$ cat config.mk
export PLATFORM = asap7
export DESIGN_NAME = hazard_controller
export DESIGN_NICKNAME = d
export VERILOG_FILES = /design/src/rtl/hazard_controller.sv
export SDC_FILE = /design/constraint.sdc
export NUM_CORES = 1
export LEC_CHECK = 0
export ABC_CLOCK_PERIOD_IN_PS = 307
export BUFFER_PORTS_ARGS = -buffer_cell BUFx2_ASAP7_75t_R
export CAP_MARGIN = 25
export CORE_ASPECT_RATIO = 0.8
export CORE_MARGIN = 0.75
export CORE_UTILIZATION = 53
export CORNER = BC
export CTS_BUF_LIST = BUFx8_ASAP7_75t_R
export DETAILED_ROUTE_END_ITERATION = 16
export GPL_TIMING_DRIVEN = 0
export HOLD_SLACK_MARGIN = 8.0
export PLACE_DENSITY = 0.93
export SLEW_MARGIN = 10
export SYNTH_ARGS = -nofsm -noshare
export SYNTH_HDL_FRONTEND = slang
export SYNTH_SLANG_ARGS = --single-unit
$ cat constraint.sdc
# times in ps, capacitances in fF
create_clock -name clk -period 307 [get_ports clk]
set_clock_uncertainty 10 [all_clocks]
set_input_delay 61.4 -clock clk [delete_from_list [all_inputs] [get_ports clk]]
set_output_delay 61.4 -clock clk [all_outputs]
set_load 0.5 [all_outputs]
$ cat src/rtl/hazard_controller.sv
// hazard_controller: load-use / branch-dependency stall sequencer with IF/ID flush
// and a saturating stall-cycle counter for the 5-stage MIPS pipeline.
module hazard_controller #(
  parameter int CNT_W    = 16,
  parameter int LB_STALL = 2
) (
  input  logic             clk,
  input  logic             rst,
  input  logic [4:0]       ID_rs,
  input  logic [4:0]       ID_rt,
  input  logic             ID_UsesRt,
  input  logic             ID_Branch,
  input  logic             ID_BranchTaken,
  input  logic             ID_Jump,
  input  logic             EX_MemRead,
  input  logic             EX_RegWrite,
  input  logic [4:0]       EX_Reg_Write,
  input  logic             MEM_MemRead,
  input  logic [4:0]       MEM_Reg_Write,
  input  logic             mem_busy,
  output logic             PC_Write,
  output logic             IF_ID_Write,
  output logic             IF_ID_Flush,
  output logic             ID_EX_Flush,
  output logic             pipe_freeze,
  output logic [CNT_W-1:0] stall_cycles
);
  typedef enum logic {RUN, STALL} state_t;
  state_t           r_state, w_state_next;
  logic [1:0]       r_rem, w_rem_next;
  logic [CNT_W-1:0] r_cnt;
  logic w_dep_ex, w_dep_mem, w_lb, w_lu, w_ba, w_bm, w_stall, w_redirect;
  assign w_dep_ex  = (EX_Reg_Write != 5'd0) &&
                     ((EX_Reg_Write == ID_rs) || (ID_UsesRt && (EX_Reg_Write == ID_rt)));
  assign w_dep_mem = (MEM_Reg_Write != 5'd0) &&
                     ((MEM_Reg_Write == ID_rs) || (ID_UsesRt && (MEM_Reg_Write == ID_rt)));
  assign w_lb = EX_MemRead && ID_Branch && w_dep_ex;
  assign w_lu = EX_MemRead && !ID_Branch && w_dep_ex;
  assign w_ba = ID_Branch && EX_RegWrite && !EX_MemRead && w_dep_ex;
  assign w_bm = ID_Branch && MEM_MemRead && w_dep_mem;
  // Only LB can need more than one cycle, so priority only matters for its length.
  assign w_stall    = (r_state == STALL) || w_lb || w_lu || w_ba || w_bm;
  assign w_redirect = ID_Jump || (ID_Branch && ID_BranchTaken);
  always_comb begin
    w_state_next = r_state;
    w_rem_next   = r_rem;
    if (r_state == STALL) begin
      w_state_next = (r_rem <= 2'd1) ? RUN : STALL;
      w_rem_next   = (r_rem == 2'd0) ? 2'd0 : r_rem - 2'd1;
    end else if (w_lb && (LB_STALL > 1)) begin
      w_state_next = STALL;
      w_rem_next   = 2'(LB_STALL - 1);
    end
  end
  always_ff @(posedge clk) begin
    if (!rst) begin
      r_state <= RUN;
      r_rem   <= 2'd0;
      r_cnt   <= '0;
    end else if (!mem_busy) begin
      r_state <= w_state_next;
      r_rem   <= w_rem_next;
      if (w_stall && (r_cnt != '1)) r_cnt <= r_cnt + CNT_W'(1);
    end
  end
  assign pipe_freeze  = rst && mem_busy;
  assign PC_Write     = rst && !mem_busy && !w_stall;
  assign IF_ID_Write  = rst && !mem_busy && !w_stall;
  assign ID_EX_Flush  = !rst || (!mem_busy && w_stall);
  assign IF_ID_Flush  = !rst || (!mem_busy && !w_stall && w_redirect);
  assign stall_cycles = r_cnt;
endmodule

==> results.yml, run 1 <==
sta:
  min_period_ps: 301
  setup_viol_count_final: 0
  slew_viol_final: 0
  hold_viol_final: 0
  fin_crit_sh: 0.979
  slew_headroom: 0.872
  tightest_slew_ps: 40.9
  fin_tns_setup_ps: 0
  rsz0062_at_grt: "false"
  whs_ps: 28.9
  timing.fmax_mhz: 3330
layout:
  drive_above_1_share: 0.475
  diodes: 0
  area_growth_syn_to_layout_pct: 27.5
  postLayoutCoreUtil: 0.689
  fin_nets: 250
  stdcell_count: 259
logic_synthesis:
  syn_area_per_cell_um2: 0.122
  yosysTopAreaCellShare: 0.277
  synthFlopType: "DFFHQNx1"
  synthesis.area_um2: 20.0
  synth_area_leaders: "DFFHQNx1, XNOR2x2, AO21x1"
  synth-seq-cells: 19
  synth_most_common_cell: "INVx1"
  synth_cell_types: 27
  synth_cells: 164
  synth_top_cell_by_area: "DFFHQNx1"
  synthArstFlopShare: 0
  synth_seq_area_share: 0.277
  synth_warnings: 1
  syn-num-nets: 194
  synth_common_cells: "INVx1, DFFHQNx1, XNOR2x2"
setup_path:
  endpoint_kind: "output pin"
  cp.required_ps: 236
  cp_max_fo: 3
  critPathKind: "in2out"
  r2r_slack_ps: 28
  arrival_ps: 229
  rr_worst_depth: 9
  start_kind: "input port"
place:
  port_buffers: 50
  placed_cells: 254
  globalplace.congestion: 0.536
  dp_hpwl_um: 318
routing:
  drt_iter0_drc: 19
  wirelength_m2_um: 135
  wl_per_cell_um: 1.49
  antenna_left: 0
  route.m3.wl_um: 189
  top_layer_used: "M5"
  wirelength_um: 385
  drtPass1Iterations: 4
  vias_per_cell: 6.27
  route.detailed.drc: 0
  vias: 1623
  wl_m4_um: 34
power:
  irDropWorstVdd_uv: 3060
  p_seq_frac: 0.433
  report.power.total_uw: 218
  total_leakage_power_nw: 17.8
  p_int_uw: 169
  swShare: 0.225
  comb_power_share: 0.220
  clkPwrFrac: 0.347
  power_density_mw_per_mm2: 8550
  p_switching_uw: 49.1
floorplan:
  ioPinCount: 51
  die_h_um: 7.00
  initial_core_util: 0.541
  rows: 20
  core_um2: 37.0
  die_area_um2: 58.6
  fp.dieW_um: 8.37
grt:
  track_usage: 0.0859
  overflow: 0
  grt_max_degree: 11
  grt_pass1_wl_um: 654
  grt_pass1_vias: 1721
clocking:
  cts-root-buf: "BUFx8"
  cts_buffer_depth: 2
  cts.sinks: 19
  path_clk_slew_ps: 11
  numCtsBuffers: 3
  clk_latency_ps: 34
  htree_levels: 1
  cts_tree: "done"
flow_run:
  drv_cap: 0
min_path:
  holdPathStages: 1
  min_path_type: "reg2reg"
run_status:
  outcome: "completed"
-- cell type report --
class	count	area (um2)
plain buffers	5	0.816
clock buffers	3	0.525
multi-input cells	114	12.5
repair buffers	52	3.83
clock inverters	1	0.0437
inverters	25	1.09
fillers	214	11.5
flip-flops and latches	19	5.54
well taps	40	1.17
-- worst max-delay path, stage by stage --
cell and delay, ps:
BUFx2 13, XNOR2x2 24, OA211x2 25, AO32x1 22
AO32x1 26, NOR2x1 13, AND3x1 18, OR2x2 13
BUFx2 12
-- path summary, 6_finish.rpt --
kind                         start                to
hold reg to reg   stall_cycles[13]  stall_cycles[13]
setup / recovery          ID_rt[1]       IF_ID_Flush
setup reg to reg   stall_cycles[0]  stall_cycles[12]
hold / removal    stall_cycles[13]  stall_cycles[13]
-- through the flow --
| step | worst slack [ps] | area (um2) |
|---|---|---|
| after floorplan | 24.4 | 20.0 |
| after global placement | -11.3 | 24.8 |
| after detailed placement | -11.3 | 24.8 |
| after CTS | 1.35 | 25.5 |
| after global routing | 1.12 | 25.5 |
| final | 6.35 | 25.5 |
-- routing by layer --
layer | global-route usage | up-vias
M1 | - | 659
M2 | 0.167 | 828
M3 | 0.180 | 96
M4 | 0.0310 | 40
M5 | 0.0406 | 0
M6 | 0 | 0
M7 | 0 | -
-- cells in the final DEF (no fill, tap or decap), types with 5 or more instances in the layout --
| cell type | n |
|---|---|
| INVx1 | 26 |
| NAND2x1 | 8 |
| OA211x2 | 5 |
| DFFHQNx1 | 19 |
| AND3x1 | 12 |
| OR4x1 | 5 |
| BUFx2 | 51 |
| AO21x1 | 17 |
| NOR2x1 | 7 |
| AND2x2 | 11 |
| OR3x1 | 5 |
| XNOR2x2 | 19 |
-- power groups by stage --
stage | clock network [mW] | registers, mW | logic [mW]
after floorplan | 0 | 0.0972 | 0.0306
after global placement | 0 | 0.0972 | 0.0470
after detailed placement | 0 | 0.0972 | 0.0474
after CTS | 0.0767 | 0.0944 | 0.0479
after global routing | 0.0793 | 0.0943 | 0.0499
final | 0.0756 | 0.0944 | 0.0481
-- kinds of logic after synthesis --
| group | count (synthesis) | share of synthesized area |
|---|---|---|
| simple gates | 62 | 0.297 |
| compound gates | 32 | 0.167 |
| buf+inv | 31 | 0.0991 |
| xor+xnor | 20 | 0.160 |
| flops | 19 | 0.277 |
-- what timing repair did --
item                       in CTS  in global routing
setup endpoints to repair       3                  2
hold endpoints to repair        0                  0
cloned                          0                  0
hold buffers                    0                  0
pin swaps                       2                  5
setup buffers                   2                  0
resized for setup               0                  1
-- flip-flops by register name, indices dropped and copies added (netlist names) --
name	flops
r_state	1
r_rem	2
stall_cycles	16
Note: power is estimated with default switching activity, not from simulation.
==> run 2, diff against run 1 <==
--- a/config.mk
+++ b/config.mk
@@ -5,7 +5,6 @@
 export SDC_FILE = /design/constraint.sdc
 export NUM_CORES = 1
 export LEC_CHECK = 0
-export ABC_CLOCK_PERIOD_IN_PS = 307
 export BUFFER_PORTS_ARGS = -buffer_cell BUFx2_ASAP7_75t_R
 export CAP_MARGIN = 25
 export CORE_ASPECT_RATIO = 0.8
@@ -13,10 +12,11 @@
 export CORE_UTILIZATION = 53
 export CORNER = BC
 export CTS_BUF_LIST = BUFx8_ASAP7_75t_R
+export CTS_CLUSTER_SIZE = 30
 export DETAILED_ROUTE_END_ITERATION = 16
 export GPL_TIMING_DRIVEN = 0
 export HOLD_SLACK_MARGIN = 8.0
-export PLACE_DENSITY = 0.93
+export PLACE_DENSITY = 0.88
 export SLEW_MARGIN = 10
 export SYNTH_ARGS = -nofsm -noshare
 export SYNTH_HDL_FRONTEND = slang
==> run 2 against run 1 <==
Effect of this change: clock power up 3.0%; sequential power about the same; routed wire length down 4.2%; critical path type unchanged; critical endpoint unchanged; largest cell class unchanged.
==> results.yml, run 2 (synthesis gave the netlist of run 1 again) <==
run_status:
  outcome: "completed"
grt:
  track_usage: 0.0807
  grt_pass1_vias: 1592
  grt_max_degree: 12
  grt_pass1_wl_um: 616
  overflow: 0
clocking:
  path_clk_slew_ps: 12
  cts_tree: "done"
  cts.sinks: 19
  cts-hold-fix-buffers: 0
  cts_buffer_depth: 2
  htree_levels: 1
  clk_latency_ps: 34
  cts-root-buf: "BUFx8"
  numCtsBuffers: 3
place:
  placed_cells: 254
  placed_area_um2: 24.8
  port_buffers: 50
  globalplace.congestion: 0.533
  dp_hpwl_um: 306
  place_ws_ps: -11.8
sta:
  whs_ps: 28.7
  min_period_ps: 301
  setup_viol_count_final: 0
  fin_ws_ps: 5.64
  slew_headroom: 0.875
  slew_viol_final: 0
  hold_viol_final: 0
  timing.fmax_mhz: 3320
  rsz0062_at_grt: "false"
  fin_crit_sh: 0.982
  tightest_slew_ps: 40.0
setup_path:
  rr_worst_depth: 9
  crit_slowest_cell: "OA211x2"
  cp_num_cells: 9
  arrival_ps: 230
  path_cells: "BUFx2 > XNOR2x2 > OA211x2 > AO32x1 > AO32x1 > NOR2x1 > AND3x1 > OR2x2 > BUFx2"
  start_kind: "input port"
  crit_family: "compound AO/OA/AOI/OAI gates"
  endpoint_kind: "output pin"
  cp_slowest_stage_delay_ps: 26
  cp_max_fo: 3
  cp.buffers_inverters: 2
  critPathKind: "in2out"
  cp.required_ps: 236
routing:
  route.detailed.drc: 0
  vias_per_cell: 6.03
  wl_per_cell_um: 1.42
  wl_m4_um: 38
  wirelength_m2_um: 144
  drt_iter0_drc: 37
  vias: 1563
  route.m3.wl_um: 169
  wirelength_um: 369
  drtPass1Iterations: 2
  antenna_left: 0
floorplan:
  core_um2: 37.0
  rows: 20
  ioPinCount: 51
  die_area_um2: 58.6
  die_h_um: 7.00
  fp.dieW_um: 8.37
  initial_core_util: 0.541
min_path:
  min_path_type: "reg2reg"
  holdPathStages: 1
layout:
  drive_above_1_share: 0.479
  stdcell_count: 259
  area_growth_syn_to_layout_pct: 27.5
  fin_nets: 250
  layout_common_cells: "BUFx2, INVx1, XNOR2x2, DFFHQNx1, AO21x1"
  final_area_um2: 25.5
  largest_reg_flops: 16
  final_common_cell: "BUFx2"
  diodes: 0
power:
  power_density_mw_per_mm2: 8620
  total_leakage_power_nw: 17.8
  irDropWorstVdd_uv: 2930
  report.power.total_uw: 220
flow_run:
  drv_cap: 0
run 2: cell count changes in the layout (fill, tap and decap cells not counted):
cell   previous run  this run
INVx1            26        25
INVx2             0         1
run 2: per-stage QoR:
stage	utilization	setup TNS [ps]
floorplan	-	0
global placement	0.670	-20.8
detailed placement	0.670	-22.0
CTS	0.689	0
global route	0.689	0
finish	0.689	0
run 2: timing repair:
action,CTS,global route
setup buffers,2,0
pin swaps,2,4
setup endpoints to repair,3,2
resized for setup,0,1
gates cloned,0,0
run 2: power breakdown:
group          internal (mW)  total, mW  leakage [nW]  switching (mW)
sequential            0.0939     0.0943          3.14        0.000359
clock                 0.0454     0.0779         0.489          0.0325
combinational         0.0299     0.0479          14.1          0.0180
total                  0.169      0.220          17.8          0.0509
run 2: layout make-up:
| class | count | area, um2 |
|---|---|---|
| clock inverter | 1 | 0.0583 |
| buffer | 5 | 0.816 |
| clock buffer | 3 | 0.525 |
| fill | 206 | 11.5 |
| timing repair buffer | 52 | 3.83 |
| multi-input combinational | 114 | 12.5 |
| tap | 40 | 1.17 |
| inverter | 25 | 1.09 |
| sequential | 19 | 5.54 |
run 2: layer usage:
layer  track usage  up-vias  part of all wire
M1               -      659                 -
M2           0.178      767              0.39
M3           0.159      104              0.46
M4          0.0318       33              0.10
M5          0.0263        0             0.043
M6               0        0                 0
M7               0        -                 0
run 2: worst paths after layout:
kind,start,to,slack [ps]
hold reg to reg,stall_cycles[13],stall_cycles[13],29
setup reg to reg,stall_cycles[0],stall_cycles[12],28
setup / recovery,ID_rt[1],IF_ID_Flush,6
hold / removal,stall_cycles[13],stall_cycles[13],29
==> run 3, diff against run 2 <==
--- a/config.mk
+++ b/config.mk
@@ -5,7 +5,7 @@
 export SDC_FILE = /design/constraint.sdc
 export NUM_CORES = 1
 export LEC_CHECK = 0
-export BUFFER_PORTS_ARGS = -buffer_cell BUFx2_ASAP7_75t_R
+export BUFFER_PORTS_ARGS = -buffer_cell BUFx4_ASAP7_75t_R
 export CAP_MARGIN = 25
 export CORE_ASPECT_RATIO = 0.8
 export CORE_MARGIN = 0.75
==> run 3 against run 2 <==
Effect of this change: core utilization up 4.1 points; sequential share of layout area fell by 1.2 points; first-iteration DRC count down 65%; worst setup slack worse by 0.63 ps; global-route usage increased by 1.0 points; register-to-register slack about the same; power is 1.9% higher; sequential power about the same; final area rose by 5.9%; critical path type unchanged; via count is 2.6% higher.
==> results.yml, run 3 (synthesis gave the netlist of run 1 again) <==
sta:
  rsz0062_at_grt: "true"
  min_period_ps: 302
  slew_viol_final: 0
  hold_viol_final: 0
  tightest_slew_ps: 39.2
  fin_ws_ps: 5.02
  slew_headroom: 0.878
  whs_ps: 29.0
  timing.fmax_mhz: 3310
  fin_crit_sh: 0.984
  setup_viol_count_final: 0
power:
  p_seq_frac: 0.421
  p_int_uw: 175
  clkPwrFrac: 0.336
  irDropWorstVdd_uv: 3490
  p_switching_uw: 49.0
  comb_power_share: 0.243
  swShare: 0.219
  power_density_mw_per_mm2: 8290
  total_leakage_power_nw: 19.5
layout:
  postLayoutCoreUtil: 0.730
  final_common_cell: "BUFx4"
  largest_reg_flops: 16
  diodes: 0
  final_area_um2: 27.0
  drive_above_1_share: 0.475
  fin_nets: 250
  stdcell_count: 259
  area_growth_syn_to_layout_pct: 35.1
  layout_common_cells: "BUFx4, INVx1, XNOR2x2, DFFHQNx1, AO21x1"
grt:
  grt_max_degree: 11
  grt_pass1_wl_um: 695
  overflow: 0
  grt_util_m4: 0.0332
  grt_use_m3: 0.191
  grt_pass1_vias: 1710
  grtUsagem2: 0.187
  top_usage_layer: "M3"
  track_usage: 0.0911
place:
  placed_area_um2: 26.3
  globalplace.congestion: 0.569
  port_buffers: 50
  dp_hpwl_um: 342
  placed_cells: 254
  place_ws_ps: -18.7
setup_path:
  critPathKind: "in2out"
  arrival_ps: 231
  cp_slowest_stage_delay_ps: 26
  start_kind: "input port"
  cp.buffers_inverters: 2
  cp_max_fo: 4
  crit_slowest_cell: "AO32x1"
  endpoint_kind: "output pin"
  cp.required_ps: 236
  path_cells: "BUFx4f > XNOR2x2 > OA211x2 > AO32x1 > AO32x1 > NOR2x1 > AND3x1 > OR2x2 > BUFx4f"
  crit_family: "compound AO/OA/AOI/OAI gates"
  r2r_slack_ps: 27
clocking:
  cts-root-buf: "BUFx8"
  numCtsBuffers: 3
  cts.sinks: 19
  htree_levels: 1
  cts-hold-fix-buffers: 0
  cts_tree: "done"
  clk_latency_ps: 33
  cts_buffer_depth: 2
  path_clk_slew_ps: 11
routing:
  drt_iter0_drc: 13
  vias: 1604
  antenna_left: 0
  route.detailed.drc: 0
  drtPass1Iterations: 2
  wirelength_um: 411
  wl_per_cell_um: 1.59
  vias_per_cell: 6.19
floorplan:
  fp.dieW_um: 8.37
  core_um2: 37.0
  die_h_um: 7.00
  rows: 20
  ioPinCount: 51
  initial_core_util: 0.541
  die_area_um2: 58.6
min_path:
  min_path_type: "reg2reg"
flow_run:
  drv_cap: 0
run_status:
  outcome: "completed"
run 3: worst paths after layout:
path / startpoint / end / depth (start not counted)
setup reg to reg: stall_cycles[0] / stall_cycles[12] / 9
hold / removal: stall_cycles[13] / stall_cycles[13] / 1
setup / recovery: ID_rt[1] / IF_ID_Flush / 9
hold reg to reg: stall_cycles[13] / stall_cycles[13] / 1
run 3: power by group through the flow:
stage                     clock network (mW)  registers [mW]  logic [mW]
final                                 0.0754          0.0944      0.0546
after global routing                  0.0785          0.0944      0.0566
after CTS                             0.0757          0.0944      0.0550
after detailed placement                   0          0.0972      0.0537
after global placement                     0          0.0972      0.0528
after floorplan                            0          0.0972      0.0306
run 3: timing repair:
item                       CTS  global route
gates resized for setup      5             1
pin swaps                    5             5
setup endpoints to repair    3             3
cloned                       0             0
setup buffers                2             0
hold endpoints to repair     0             0
run 3: layout make-up:
class | instances | area [um2]
Buffer | 5 | 0.816
Clock inverter | 1 | 0.0437
Fill cell | 200 | 9.99
Timing Repair Buffer | 52 | 5.37
Multi-Input combinational cell | 114 | 12.5
Clock buffer | 3 | 0.525
Sequential cell | 19 | 5.54
Tap cell | 40 | 1.17
Inverter | 25 | 1.09
run 3: layer usage:
layer | part of all wire | wire length, um
M6 | 0 | 0
M7 | 0 | 0
M4 | 0.080 | 33
M5 | 0.049 | 20
M2 | 0.39 | 159
M3 | 0.48 | 197
run 3: per-stage QoR:
| step | TNS (ps) | power [mW] |
|---|---|---|
| after floorplan | 0 | 0.128 |
| after global placement | -38.5 | 0.150 |
| after detailed placement | -42.6 | 0.151 |
| after CTS | 0 | 0.225 |
| after global routing | -1.54 | 0.229 |
| final | 0 | 0.224 |
